<file path="config.mk">
export PLATFORM = asap7
export DESIGN_NAME = aes_invmc_colseq
export DESIGN_NICKNAME = d
export VERILOG_FILES = /design/src/rtl/aes_invmc_colseq.sv
export SDC_FILE = /design/constraint.sdc
export NUM_CORES = 1
export LEC_CHECK = 0
export BUFFER_PORTS_ARGS = -buffer_cell BUFx2_ASAP7_75t_R
export CAP_MARGIN = 20
export CORE_MARGIN = 1.2
export CORE_UTILIZATION = 45
export CORNER = WC
export DETAILED_ROUTE_END_ITERATION = 10
export PLACE_DENSITY = 0.75
export SLEW_MARGIN = 30
export SYNTH_ARGS = -nofsm -noshare
export SYNTH_HDL_FRONTEND = slang
export SYNTH_SLANG_ARGS = --single-unit
export TNS_END_PERCENT = 20
</file>
<file path="constraint.sdc">
# times in ps, capacitances in fF
create_clock -name clk -period 680 [get_ports clk]
set_input_delay 136 -clock clk [delete_from_list [all_inputs] [get_ports clk]]
set_output_delay 136 -clock clk [all_outputs]
set_load 2 [all_outputs]
</file>
<file path="src/rtl/aes_invmc_colseq.sv">
// aes_invmc_colseq: column-serial InvMixColumns sequencer.
// A whole state block is accepted, then one 32-bit column per cycle goes
// through a single aesinvMC core and is written back in place; the finished
// block is presented downstream until it is taken.
// Optional feature macro: AES_INVMC_LASTSKIP_EN adds in_last, which makes the
// block pass through unmodified (final decryption round has no InvMixColumns).

// Combinational InvMixColumns on one column, GF(2^8) modulo 0x11B.
module aesinvMC (
  input  logic [7:0] b0,
  input  logic [7:0] b1,
  input  logic [7:0] b2,
  input  logic [7:0] b3,
  output logic [7:0] a0,
  output logic [7:0] a1,
  output logic [7:0] a2,
  output logic [7:0] a3
);
  function automatic logic [7:0] xt(input logic [7:0] x);
    return {x[6:0], 1'b0} ^ (x[7] ? 8'h1b : 8'h00);
  endfunction

  // 9, 11, 13, 14 built from x*2, x*4, x*8
  function automatic logic [7:0] m9(input logic [7:0] x);
    return xt(xt(xt(x))) ^ x;
  endfunction
  function automatic logic [7:0] m11(input logic [7:0] x);
    return xt(xt(xt(x))) ^ xt(x) ^ x;
  endfunction
  function automatic logic [7:0] m13(input logic [7:0] x);
    return xt(xt(xt(x))) ^ xt(xt(x)) ^ x;
  endfunction
  function automatic logic [7:0] m14(input logic [7:0] x);
    return xt(xt(xt(x))) ^ xt(xt(x)) ^ xt(x);
  endfunction

  // circulant matrix rows (14 11 13 9)
  always_comb begin
    a0 = m14(b0) ^ m11(b1) ^ m13(b2) ^ m9(b3);
    a1 = m9(b0)  ^ m14(b1) ^ m11(b2) ^ m13(b3);
    a2 = m13(b0) ^ m9(b1)  ^ m14(b2) ^ m11(b3);
    a3 = m11(b0) ^ m13(b1) ^ m9(b2)  ^ m14(b3);
  end
endmodule

module aes_invmc_colseq #(
  parameter int NCOL = 4
) (
  input  logic              clk,
  input  logic              rst,
  input  logic              in_valid,
  output logic              in_ready,
  input  logic [32*NCOL-1:0] in_data,
`ifdef AES_INVMC_LASTSKIP_EN
  input  logic              in_last,
`endif
  output logic              out_valid,
  input  logic              out_ready,
  output logic [32*NCOL-1:0] out_data
);
  if (!(NCOL == 4 || NCOL == 6 || NCOL == 8)) begin : g_bad_ncol
    $error("aes_invmc_colseq: NCOL must be 4, 6 or 8");
  end

  typedef enum logic [1:0] {IDLE, RUN, DONE} state_t;

  state_t                   state;
  logic [NCOL-1:0][31:0]    st;
  logic [2:0]               cnt;
  logic                     rdy_q;
  logic                     vld_q;
  logic [31:0]              col_in;
  logic [31:0]              mc_out;
  logic [31:0]              col_wr;
`ifdef AES_INVMC_LASTSKIP_EN
  logic                     skip_q;
`endif

  // select the column currently being processed
  always_comb begin
    col_in = '0;
    for (int i = 0; i < NCOL; i++)
      if (cnt == 3'(i)) col_in = st[i];
  end

  aesinvMC u_mc (
    .b0(col_in[7:0]),   .b1(col_in[15:8]),
    .b2(col_in[23:16]), .b3(col_in[31:24]),
    .a0(mc_out[7:0]),   .a1(mc_out[15:8]),
    .a2(mc_out[23:16]), .a3(mc_out[31:24])
  );

  // write-back value: transformed column, or the original on a last-round block
  always_comb begin
`ifdef AES_INVMC_LASTSKIP_EN
    col_wr = skip_q ? col_in : mc_out;
`else
    col_wr = mc_out;
`endif
  end

  // sequencer FSM; rdy_q/vld_q are the registered handshake outputs
  always_ff @(posedge clk) begin
    if (rst) begin
      state  <= IDLE;
      st     <= '0;
      cnt    <= '0;
      rdy_q  <= 1'b1;
      vld_q  <= 1'b0;
`ifdef AES_INVMC_LASTSKIP_EN
      skip_q <= 1'b0;
`endif
    end else begin
      case (state)
        IDLE: if (in_valid && rdy_q) begin
          st     <= in_data;
          cnt    <= '0;
          rdy_q  <= 1'b0;
          state  <= RUN;
`ifdef AES_INVMC_LASTSKIP_EN
          skip_q <= in_last;
`endif
        end
        RUN: begin
          for (int i = 0; i < NCOL; i++)
            if (cnt == 3'(i)) st[i] <= col_wr;
          // counter parks on the last column instead of wrapping
          if (cnt == 3'(NCOL-1)) begin
            state <= DONE;
            vld_q <= 1'b1;
          end else begin
            cnt <= cnt + 3'd1;
          end
        end
        DONE: if (out_ready) begin
          state <= IDLE;
          vld_q <= 1'b0;
          rdy_q <= 1'b1;
        end
        default: state <= IDLE;
      endcase
    end
  end

  // handshakes are suppressed for the whole time reset is asserted
  assign in_ready  = rdy_q & ~rst;
  assign out_valid = vld_q & ~rst;
  assign out_data  = st;
endmodule

</file>
* Yosys cells after proc, flatten, opt, wreduce, memory -nomap -nowiden
Index checks and enable logic that the tools add are counted.
** Word-level totals
- Memories kept :: 0
- Input bits :: 132
- Memory bits (read-only) :: 0
- Register bits after elaboration :: 135
- RAM bits :: 0
- Logic and storage cells :: 121
- Bits in latches :: 0
** Operators by class
- Bitwise operators :: 51
- Mux-type cells :: 35
- Equality and inequality tests :: 12
- Shift operators :: 0
- $lt $le $gt $ge :: 0
- Divide/modulo/power cells :: 0
- Add/subtract/negate cells :: 1
- Multipliers :: 0
- Reductions and logical operators :: 14
** Operators by type and width (count)
- $xor 8x8->8 :: 46
- $mux 32 :: 8
- $pmux 128 s2 :: 1
- $mux 128 :: 1
- $mux 5 :: 12
- $reduce_and 3->1 :: 8
- $xor 8x5->8 :: 2
- $ne 2x2->1 const B :: 7
- $eq 3x2->1 const B :: 2
- $mux 2 :: 3
- $mux 3 :: 2
- $pmux 2 s3 :: 1
- $pmux 3 s2 :: 1
- $reduce_bool 2->1 :: 3
- $mux 1 :: 4
- $pmux 1 s2 :: 2
- $add 3x1->3 const B :: 1
- $eq 3x1->1 const B :: 1
- $logic_not 3->1 :: 1
- $and 1x1->1 :: 2
- $eq 2x1->1 const B :: 1
- $eq 2x2->1 const B :: 1
- $logic_not 2->1 :: 1
- $logic_and 1x1->1 :: 1
- $not 1->1 :: 1

* Logic depth before layout (Yosys ltp)
Gate-level depths: netlist of the first run.
- Depth after elaboration :: 18
- Mapped depth :: 14
- Depth with buffers taken out :: 11

* Hierarchy
A second synthesis of the first run with hierarchy kept.
** Unflattened totals
- Cell total of the unflattened synthesis :: 1139
- Area, all modules :: 150.364 um^2
** By module, submodules not included
- aes_invmc_colseq :: area an instance 116.669 um^2, cells an instance 930, times used 1, seq. area each 39.366 um^2
- aesinvMC :: area an instance 33.694 um^2, cells an instance 209, times used 1, seq. area each 0.000 um^2

* Worst setup path after synthesis of the first run
No wires, ideal clock.
- Path type :: reg2reg
- From :: register cnt[0]
- To :: register st (netlist bit out_data[117])
- Setup slack :: -54.1 ps
- Library setup time :: 8.5 ps
- Data required time :: 671.5 ps
- Stages on the path, launching flop included :: 15
- Arrival :: 725.6 ps
- Cells stage by stage :: DFFHQNx1 -> BUFx6f -> OR2x2 -> OA211x2 -> OR3x1 -> BUFx2 -> XOR2x2 -> XOR2x2 -> XOR2x2 -> XNOR2x1 -> XOR2x2 -> XNOR2x1 -> AO21x1 -> OA211x2 -> BUFx2
** On the way
- Longest elaborated chain between the ends :: 16
** Ends and longest elaborated chain
- start: declaration :: line 69 : logic [2:0] cnt;
- start signal: assignment :: line 132 : cnt <= cnt + 3'd1;
- $logic_not 3->1 :: line 83 : if (cnt == 3'(i)) col_in = st[i];
- $mux 32 (4 in a row) :: line 83
- $mux 5 or $xor 8x8->8 (tied branches) :: line 20 : return {x[6:0], 1'b0} ^ (x[7] ? 8'h1b : 8'h00);
- $xor 8x8->8 or $mux 5 (tied branches) :: line 20
- $xor 8x8->8 (2 in a row) :: line 20
- $xor 8x8->8 (2 in a row) :: line 31 : return xt(xt(xt(x))) ^ xt(xt(x)) ^ x;
- $xor 8x8->8 (3 in a row) :: line 41 : a2 = m13(b0) ^ m9(b1) ^ m14(b2) ^ m11(b3);
- $mux 32 :: line 126 : if (cnt == 3'(i)) st[i] <= col_wr;
- $pmux 128 s2 :: line 114 : case (state)
- end signal: assignment :: line 116 : st <= in_data;
- end signal: indexed assignment :: line 126
- end: declaration :: line 68 : logic [NCOL-1:0][31:0] st;
Several ways; a longest one is shown, not always the timed one. The select of a mux whose other input is x is not followed.
A chain may end at the register's enable or synchronous reset.

* Worst setup path after layout of the first run
- From :: register cnt[0]
- To :: register st (netlist bit out_data[123])
** On the way
- Longest elaborated chain between the ends :: 16
** Ends and longest elaborated chain
- $logic_not 3->1 :: line 83
- $mux 32 (4 in a row) :: line 83
- $mux 5 or $xor 8x8->8 (tied branches) :: line 20
- $xor 8x8->8 :: line 20
- $xor 8x8->8 or $mux 5 (tied branches) :: line 20
- $xor 8x8->8 :: line 20
- $xor 8x8->8 (on tied branches) (2 in a row) :: line 28, 31
- $xor 8x8->8 (3 in a row) :: line 42 : a3 = m11(b0) ^ m13(b1) ^ m9(b2) ^ m14(b3);
- $mux 32 :: line 126
- $pmux 128 s2 :: line 114
Several ways; a longest one is shown, not always the timed one. The select of a mux whose other input is x is not followed.

==> run_results.csv, run 1 <==
group,metric,value,unit
timing,final_max_slew_viol_count,0,
synth,synthCells,1212,
worst_setup_path,cp_max_fo,6,
drt,wl_per_cell,2.65,um
synth,yosysMostFrequentCell,"INVx1",
clocking,htreeDepth,4,
job,cap_violations,0,
outcome,violations,"negative setup slack",
hold_path,hp-class,"input port to flip-flop",
synth,synth_cell_type_count,25,
synth,synth-async-reset-ratio,0,%
timing,slew_headroom,28.7,%
timing,clock-skew-final,9.95,ps
synth,synth.avg_cell_area,0.123,sq um
grt,grt_pass1_wl,6.43,mm
synth,synth-main-ff-cell,"DFFHQNx1",
timing,grt_setup_unrepaired,"true",
drt,wl,4.35,mm
drt,vias,12400,
worst_setup_path,critPathLaunchType,"flip-flop",
placed_design,portBuffers,261,
synth,synth.top_cell.area_share,26.5,%
drt,via_per_inst,7.55,
drt,drtIter0Drc,272,
timing,final.setup.worst_slack,-55.3,ps
clocking,cts_tree,"built",
timing,period_minus_slack,735,ps
cells_and_area,layout.nets,1628,
worst_setup_path,r2r_cells,12,
cells_and_area,diodes,0,
drt,m4_wirelength,546,um
die,rows,66,
clocking,clock_sinks,135,
synth,yosysSeqAreaShare,26.5,%
die,start_util,46.1,%
power,worst_ir_drop_vdd,4880,uV
synth,synth_fp_nets,1344,
clocking,clkLatencyLatePin,128,ps
drt,first_pass_iters,4,
cells_and_area,areaGrowthSynthToFinish,22.0,%
worst_setup_path,crit_type,"flip-flop to flip-flop",
timing,fin_crit_sh,108,%
worst_setup_path,required,784,ps
synth,synth_top_area_cell,"DFFHQNx1",
die,fp.dieH,20.6,um
worst_setup_path,end_kind,"flip-flop",
timing,tns,-4598,ps
die,core,322,sq um
clocking,cts-buffers-inserted,17,
drt,routed-wl-m3,2.13,mm
placed_design,place_ws,-55.5,ps
clocking,clockBufferDepth,2,
synth,netlist_top_cells_area,"DFFHQNx1 (27%), XNOR2x2 (13%), XOR2x2 (7.9%), OA211x2 (7.0%), AO21x1 (6.9%)",
drt,antenna_left,0,
power,power.leakage,2250,nW
placed_design,dp_cells,1600,
cells_and_area,fin_cells,1641,
cells_and_area,final_layout_size_suffix_gt1_share,53.4,%
synth,ys_ff_latch,135,
placed_design,finalWeightedCongestion,0.618,
synth,syn-cell-area,148,sq um
hold_path,hold_depth,2,
drt,wl_m2,1.47,mm
grt,overflow,0,
power,power.density,11000,nW/um^2
synth,synth_common_cells,"INVx1 (189), DFFHQNx1 (135), BUFx2 (126)",
grt,grt_max_degree,54,
grt,grt_use_total,12.0,%
timing,hold_violations,0,
timing,tightest_slew,228,ps
die,dieWidth,20.6,um
outcome,status,"finished, violations left",
drt,route.detailed.drc,0,
die,dieArea,423,sq um
timing,fmax,1360,MHz
timing,setup_violations,124,
clocking,path_clk_slew,25,ps
clocking,root_buffer,"BUFx4",
die,io_pins,262,
synth,synth_warnings,1,
grt,grt_pass1_vias,11400,
worst_setup_path,cp.arrival,839,ps
placed_design,hpwl,3.46,mm
timing,hold_ws,53.0,ps
[kinds of logic after synthesis]
group                  synth area share, %
AO/OA/AOI/OAI                         27.9
buffers and inverters                 12.6
XOR/XNOR                              23.7
AND/OR/NAND/NOR                       9.23
flip-flops                            26.5
[registers in the layout, indices dropped and copies added, names as in the netlist]
signal / flops
out_data: 128
rdy_q: 1
cnt: 3
state: 2
vld_q: 1
[final cells by class]
cell class	count	area [sq um]
Fill cell	1627	141
Multi-Input combinational cell	748	91.2
Sequential cell	135	39.4
Timing Repair Buffer	404	32.2
Inverter	190	8.38
Clock buffer	19	3.92
Tap cell	132	3.85
Clock inverter	13	2.14
[per-stage QoR]
step	area (sq um)	util [%]	power [W]
detailed placement	173	53.5	0.00175
global route	181	56.2	0.00205
finish	181	56.2	0.00200
floorplan	149	-	0.00148
global placement	173	53.5	0.00174
CTS	180	55.9	0.00196
[layer usage]
layer	global-route usage, %	vias up	part of all wire [%]
M1	-	4537	-
M2	25.7	6541	34
M3	24.8	1113	49
M4	4.17	202	13
M5	3.58	0	4.5
M6	0	0	0
M7	0	-	0
[timing repair]
action | CTS | global route
hold buffers | 0 | 0
endpoints found under the setup margin | 128 | 128
pin swaps | 29 | 35
hold endpoints to repair | 0 | 0
cloned | 1 | 0
gates resized for setup | 28 | 17
setup buffers | 6 | 2
[report_power, final]
part	switching [W]	internal, W	total [W]
logic	0.000678	0.000859	0.00154
registers	0.0000218	0.000245	0.000267
clock network	0.0000888	0.000104	0.000193
[worst paths after layout]
| check | from | slack, ps | end |
|---|---|---|---|
| max reg2reg | cnt[0] | -55 | out_data[123] |
| max | cnt[0] | -55 | out_data[123] |
| min reg2reg | out_data[45] | 100 | out_data[45] |
| min | rst | 53 | state[1] |
[critical path, cell delays in order, from the launching register on]
cell and delay [ps]:
DFFHQNx3 125, BUFx6f 45, BUFx12f 29, OR2x2 34
OA211x2 52, OR3x2 76, XOR2x2 71, XOR2x2 47
XNOR2x2 47, XNOR2x2 57, XNOR2x1 40, NAND2x1 37
AO32x1 46
[placed cells by master, fill, tap and decap left out, drive strengths merged, types with 3 or more instances in the layout]
cell type and count:
OR4 3, XOR2 73, OR3 33, AND3 5, AO21 117, OA21 26
AO32 36, OA211 89, OR2 22, NAND2 53, CKINVDC 4, NOR2 23
INV 199, DFFHQN 135, XNOR2 144, BUF 423, AOI21 54, AO221 52
AND2 16
(Power assumes the default switching activity.)
==> inputs of run 2 (changes only) <==
- CTS_CLUSTER_DIAMETER: unset -> 50
- PLACE_DENSITY: 0.75 -> 0.76
==> run 2 against run 1 <==
The flow still finishes with violations (negative setup slack). First-iteration DRC count rose by 2.9%. Critical endpoint is now out_data[5]. Largest cell class unchanged. Setup slack improved by 4.8 ps. Wire length increased by 0.37%. Sequential power about the same.
==> run_results.csv, run 2 (synthesis results as in run 1) <==
group,metric,value,unit
die,start_util,46.1,%
worst_setup_path,critPathMostFrequentCell,"XNOR2x1",
die,io_pins,262,
timing,hold_ws,51.5,ps
job,cap_violations,0,
clocking,cts_tree,"built",
drt,drtIter0Drc,280,
clocking,root_buffer,"BUFx4",
drt,antenna_left,0,
power,sequentialPowerShare,12.8,%
hold_path,hp-class,"input port to flip-flop",
die,fp.dieH,20.6,um
worst_setup_path,r2r_slack,-50,ps
timing,slew_headroom,25.9,%
clocking,htreeDepth,4,
timing,clock-skew-final,10.7,ps
worst_setup_path,critPathLaunchType,"flip-flop",
cells_and_area,final_cell_mix,"BUFx2 (345), INVx1 (186), DFFHQNx1 (133), XNOR2x2 (120), AO21x1 (112)",
clocking,clock_sinks,135,
grt,grt_use_total,12.0,%
timing,fin_crit_sh,107,%
clocking,clkLatencyLatePin,130,ps
die,dieArea,423,sq um
clocking,path_clk_slew,26,ps
cells_and_area,diodes,0,
power,swShare,39.1,%
power,p_comb_share,75.6,%
timing,final_max_slew_viol_count,0,
power,power.density,11400,nW/um^2
worst_setup_path,required,782,ps
hold_path,hold_start,"rst",
worst_setup_path,crit_chain,"BUFx6f -> OR2x2 -> OA211x2 -> OR3x1 -> XOR2x2 -> XNOR2x2 -> XNOR2x1 -> XNOR2x1 -> XNOR2x2 -> XNOR2x1 -> NAND2x1 -> AO32x1",
worst_setup_path,r2r_cells,12,
cells_and_area,final_layout_size_suffix_gt1_share,53.7,%
cells_and_area,layout.nets,1626,
grt,grt_pass1_wl,6.39,mm
worst_setup_path,critPathMaxStageDelay,121,ps
grt,grt_pass1_vias,11300,
drt,wl,4.37,mm
drt,route.detailed.drc,0,
drt,first_pass_iters,4,
clocking,clockBufferDepth,2,
timing,final.setup.worst_slack,-50.4,ps
die,dieWidth,20.6,um
timing,tns,-3397,ps
drt,vias,12500,
die,rows,66,
timing,hold_violations,0,
worst_setup_path,end_kind,"flip-flop",
grt,grt_max_degree,56,
power,switching_power,0.000814,W
grt,overflow,0,
clocking,cts-buffers-inserted,17,
cells_and_area,areaGrowthSynthToFinish,23.5,%
cells_and_area,largest_reg_flops,128,
placed_design,portBuffers,261,
drt,wl_per_cell,2.66,um
worst_setup_path,crit_cells,12,
timing,grt_setup_unrepaired,"true",
power,worst_ir_drop_vdd,5590,uV
power,power.leakage,2280,nW
worst_setup_path,cp.arrival,833,ps
worst_setup_path,cp_max_fo,6,
worst_setup_path,cp_top_family,"XOR/XNOR gates",
outcome,status,"finished, violations left",
cells_and_area,final_common_cell,"BUFx2",
timing,setup_violations,124,
timing,tightest_slew,237,ps
timing,fmax,1370,MHz
worst_setup_path,r2r-start,"cnt[0]",
hold_path,holdPathEnd,"vld_q",
worst_setup_path,cp_num_buf_inv,1,
hold_path,hold_depth,2,
outcome,violations,"negative setup slack",
power,clkPwrFrac,11.6,%
power,internal_power,0.00127,W
placed_design,finalWeightedCongestion,0.624,
die,core,322,sq um
worst_setup_path,rr_endpoint,"out_data[5]",
worst_setup_path,crit_type,"flip-flop to flip-flop",
timing,period_minus_slack,730,ps
drt,via_per_inst,7.65,
worst_setup_path,slowest_stage,"DFFHQNx3",
placed_design,hpwl,3.42,mm
## run 2: changes by cell type in the layout (fill, tap and decap cells not counted), sizes merged
| cell | change |
|---|---|
| BUF | +1 |
| CKINVDC | +4 |
| INV | -7 |
## run 2: stage by stage
step                      total power, W  area, sq um  instances  worst slack [ps]  util [%]
after floorplan                  0.00148          149       1212             -47.7         -
after detailed placement         0.00175          172       1597             -53.4      53.4
after CTS                        0.00205          183       1634             -45.8      56.7
after global routing             0.00213          183       1639             -60.6      56.9
after global placement           0.00174          172       1597             -53.4      53.4
final                            0.00208          183       1639             -50.4      56.9
## run 2: cell type report
type	instances	area [sq um]
multi-input cells	748	91.5
well taps	132	3.85
clock inverters	10	2.83
fillers	1556	139
flip-flops and latches	135	39.4
inverters	190	8.37
clock buffers	22	5.55
repair buffers	402	31.8
## run 2: worst max path at each step
stage          startpoint      endpoint  slack (ps)
2_1_floorplan      cnt[0]  out_data[21]         -48
3_3_place_gp       cnt[0]  out_data[22]         -53
3_5_place_dp       cnt[0]  out_data[22]         -53
4_1_cts            cnt[0]   out_data[4]         -46
5_1_grt            cnt[0]  out_data[37]         -61
6_report           cnt[0]   out_data[5]         -50
## run 2: power by group through the flow
stage                     logic [W]  registers (W)  clock network (W)
final                       0.00157       0.000267           0.000241
after global routing        0.00162       0.000269           0.000248
after CTS                   0.00154       0.000266           0.000241
after detailed placement    0.00148       0.000273                  0
after global placement      0.00147       0.000273                  0
after floorplan             0.00121       0.000269                  0
## run 2: timing repair
action	in CTS	in global routing
pin swaps	71	27
setup endpoints to repair	126	128
gates resized for setup	54	7
setup buffers	5	5
hold buffers	0	0
## run 2: metal layers
layer  up-vias  track usage, %  wire [um]
M1        4533               -          -
M2        6698            26.0       1470
M3        1128            24.9       2160
M4         187            4.28        570
M5           0            2.85        162
M6           0               0          0
M7           -               0          0
==> inputs of run 3 (changes only) <==
--- a/config.mk
+++ b/config.mk
@@ -6,4 +6,5 @@
 export NUM_CORES = 1
 export LEC_CHECK = 0
+export ABC_CLOCK_PERIOD_IN_PS = 680
 export BUFFER_PORTS_ARGS = -buffer_cell BUFx2_ASAP7_75t_R
 export CAP_MARGIN = 20
==> constraint.sdc (replaced) <==
# times in ps, capacitances in fF
create_clock -name clk -period 680 [get_ports clk]
set_input_delay 102 -clock clk [delete_from_list [all_inputs] [get_ports clk]]
set_output_delay 102 -clock clk [all_outputs]
set_load 2 [all_outputs]
==> run 3 against run 2 <==
The run still ends with negative setup slack unresolved. Final cell count about the same. Maximum frequency down 0.39%. Count of clock-buffer cells in the layout up 3. Utilization down 0.62 points.
==> run_results.csv, run 3 (synthesis results as in run 1) <==
group,metric,value,unit
cells_and_area,n_fill_cell,1607,
die,rows,66,
worst_setup_path,critPathLaunchType,"flip-flop",
outcome,violations,"negative setup slack",
clocking,cts-buffers-inserted,17,
drt,first_pass_iters,4,
timing,fmax,1360,MHz
worst_setup_path,cp.arrival,837,ps
placed_design,portBuffers,261,
cells_and_area,multiInputGateArea,90.7,sq um
clocking,path_clk_slew,24,ps
drt,drtIter0Drc,275,
drt,wl_m2,1.50,mm
die,fp.dieH,20.6,um
cells_and_area,diodes,0,
timing,grt_setup_unrepaired,"true",
cells_and_area,final_common_cell,"BUFx2",
power,worst_ir_drop_vdd,5530,uV
drt,routed-wl-m3,2.11,mm
outcome,status,"finished, violations left",
power,power.leakage,2270,nW
drt,vias,12600,
power,p_total,0.00201,W
timing,hold_violations,0,
die,core,322,sq um
drt,antenna_left,0,
grt,grt_max_degree,56,
clocking,root_buffer,"BUFx4",
drt,wl_per_cell,2.64,um
clocking,clockBufferDepth,2,
cells_and_area,fin_cells,1640,
drt,wl,4.33,mm
worst_setup_path,end_kind,"flip-flop",
cells_and_area,areaGrowthSynthToFinish,22.1,%
worst_setup_path,required,783,ps
clocking,cts_hold_buf,0,
cells_and_area,final-seq-area,39.4,sq um
cells_and_area,largest_reg_flops,128,
placed_design,dp_cells,1602,
worst_setup_path,cp_max_fo,5,
timing,setup_violations,123,
die,dieWidth,20.6,um
cells_and_area,final_cell_mix,"BUFx2 (357), INVx1 (186), DFFHQNx1 (133), XNOR2x2 (120), AO21x1 (112)",
job,cap_violations,0,
power,power.density,11100,nW/um^2
timing,final.setup.worst_slack,-53.3,ps
placed_design,hpwl,3.47,mm
timing,final_max_slew_viol_count,0,
grt,overflow,0,
timing,clock-skew-final,9.18,ps
drt,via_per_inst,7.67,
timing,fin_crit_sh,108,%
die,start_util,46.1,%
grt,grt_use_total,12.0,%
clocking,htreeDepth,4,
cells_and_area,final_layout_size_suffix_gt1_share,53.0,%
timing,slew_headroom,32.8,%
drt,route.detailed.drc,0,
drt,m4_wirelength,544,um
clocking,cts_tree,"built",
timing,hold_ws,19.0,ps
placed_design,finalWeightedCongestion,0.604,
timing,period_minus_slack,733,ps
hold_path,hp-class,"input port to flip-flop",
timing,tightest_slew,215,ps
cells_and_area,layout.nets,1627,
die,dieArea,423,sq um
clocking,clkLatencyLatePin,128,ps
worst_setup_path,crit_type,"flip-flop to flip-flop",
clocking,clock_sinks,135,
grt,grt_pass1_vias,11300,
grt,grt_pass1_wl,6.41,mm
die,io_pins,262,
run 3: cell count changes in the layout (fill, tap and decap cells not counted), sizes merged:
cell / before / now
CKINVDC: 8 / 2
INV: 192 / 195
BUF: 424 / 428
run 3: final timing paths:
path	slack, ps	cells after the start	endpoint	from
worst max register to register	-53	12	out_data[2]	cnt[0]
worst min register to register	100	2	out_data[43]	out_data[43]
worst min-delay path	19	3	state[1]	out_ready
worst max-delay path	-53	12	out_data[2]	cnt[0]
run 3: per-layer routing:
layer,GRT usage [%],up-vias
M7,0,-
M6,0,0
M5,3.33,2
M4,3.77,197
M3,24.3,1112
M2,26.7,6736
M1,-,4534
run 3: power breakdown:
group	leakage [nW]	total, W	switching [W]	internal [W]
combinational	1760	0.00151	0.000660	0.000852
clock	130	0.000226	0.0000829	0.000143
sequential	374	0.000267	0.0000222	0.000245
run 3: area by class of cell:
| type | instances | share of cell area [%] |
|---|---|---|
| Timing Repair Buffer | 403 | 17.8 |
| Multi-Input combinational cell | 748 | 50.0 |
| Inverter | 190 | 4.62 |
| Clock buffer | 25 | 3.10 |
| Clock inverter | 7 | 0.627 |
| Sequential cell | 135 | 21.7 |
| Tap cell | 132 | 2.12 |
run 3: worst max-delay path: stages, from the launching register on:
cell      delay (ps)
DFFHQNx3         124
BUFx6f            42
OR2x2             34
OA211x2           52
OR3x2             71
XOR2x2            64
XNOR2x2           61
XOR2x2            64
XNOR2x2           63
XNOR2x2           50
NAND2x2           19
AO221x1           46
INVx1             16
run 3: repair_timing:
action | 4_1_cts | 5_1_grt
setup buffers | 4 | 0
gates cloned | 0 | 0
setup endpoints to repair | 128 | 128
pin swaps | 45 | 12
gates resized for setup | 32 | 4
run 3: metrics by stage:
step           instance area (sq um)  setup slack, ps  setup TNS (ps)  util [%]
3_5_place_dp                     173            -59.3           -4775      53.5
5_1_grt                          181            -62.1           -5325      56.2
4_1_cts                          181            -44.2           -3434      56.0
3_3_place_gp                     173            -58.7           -4175      53.5
6_report                         181            -53.3           -4189      56.2
2_1_floorplan                    149            -47.7           -2718         -
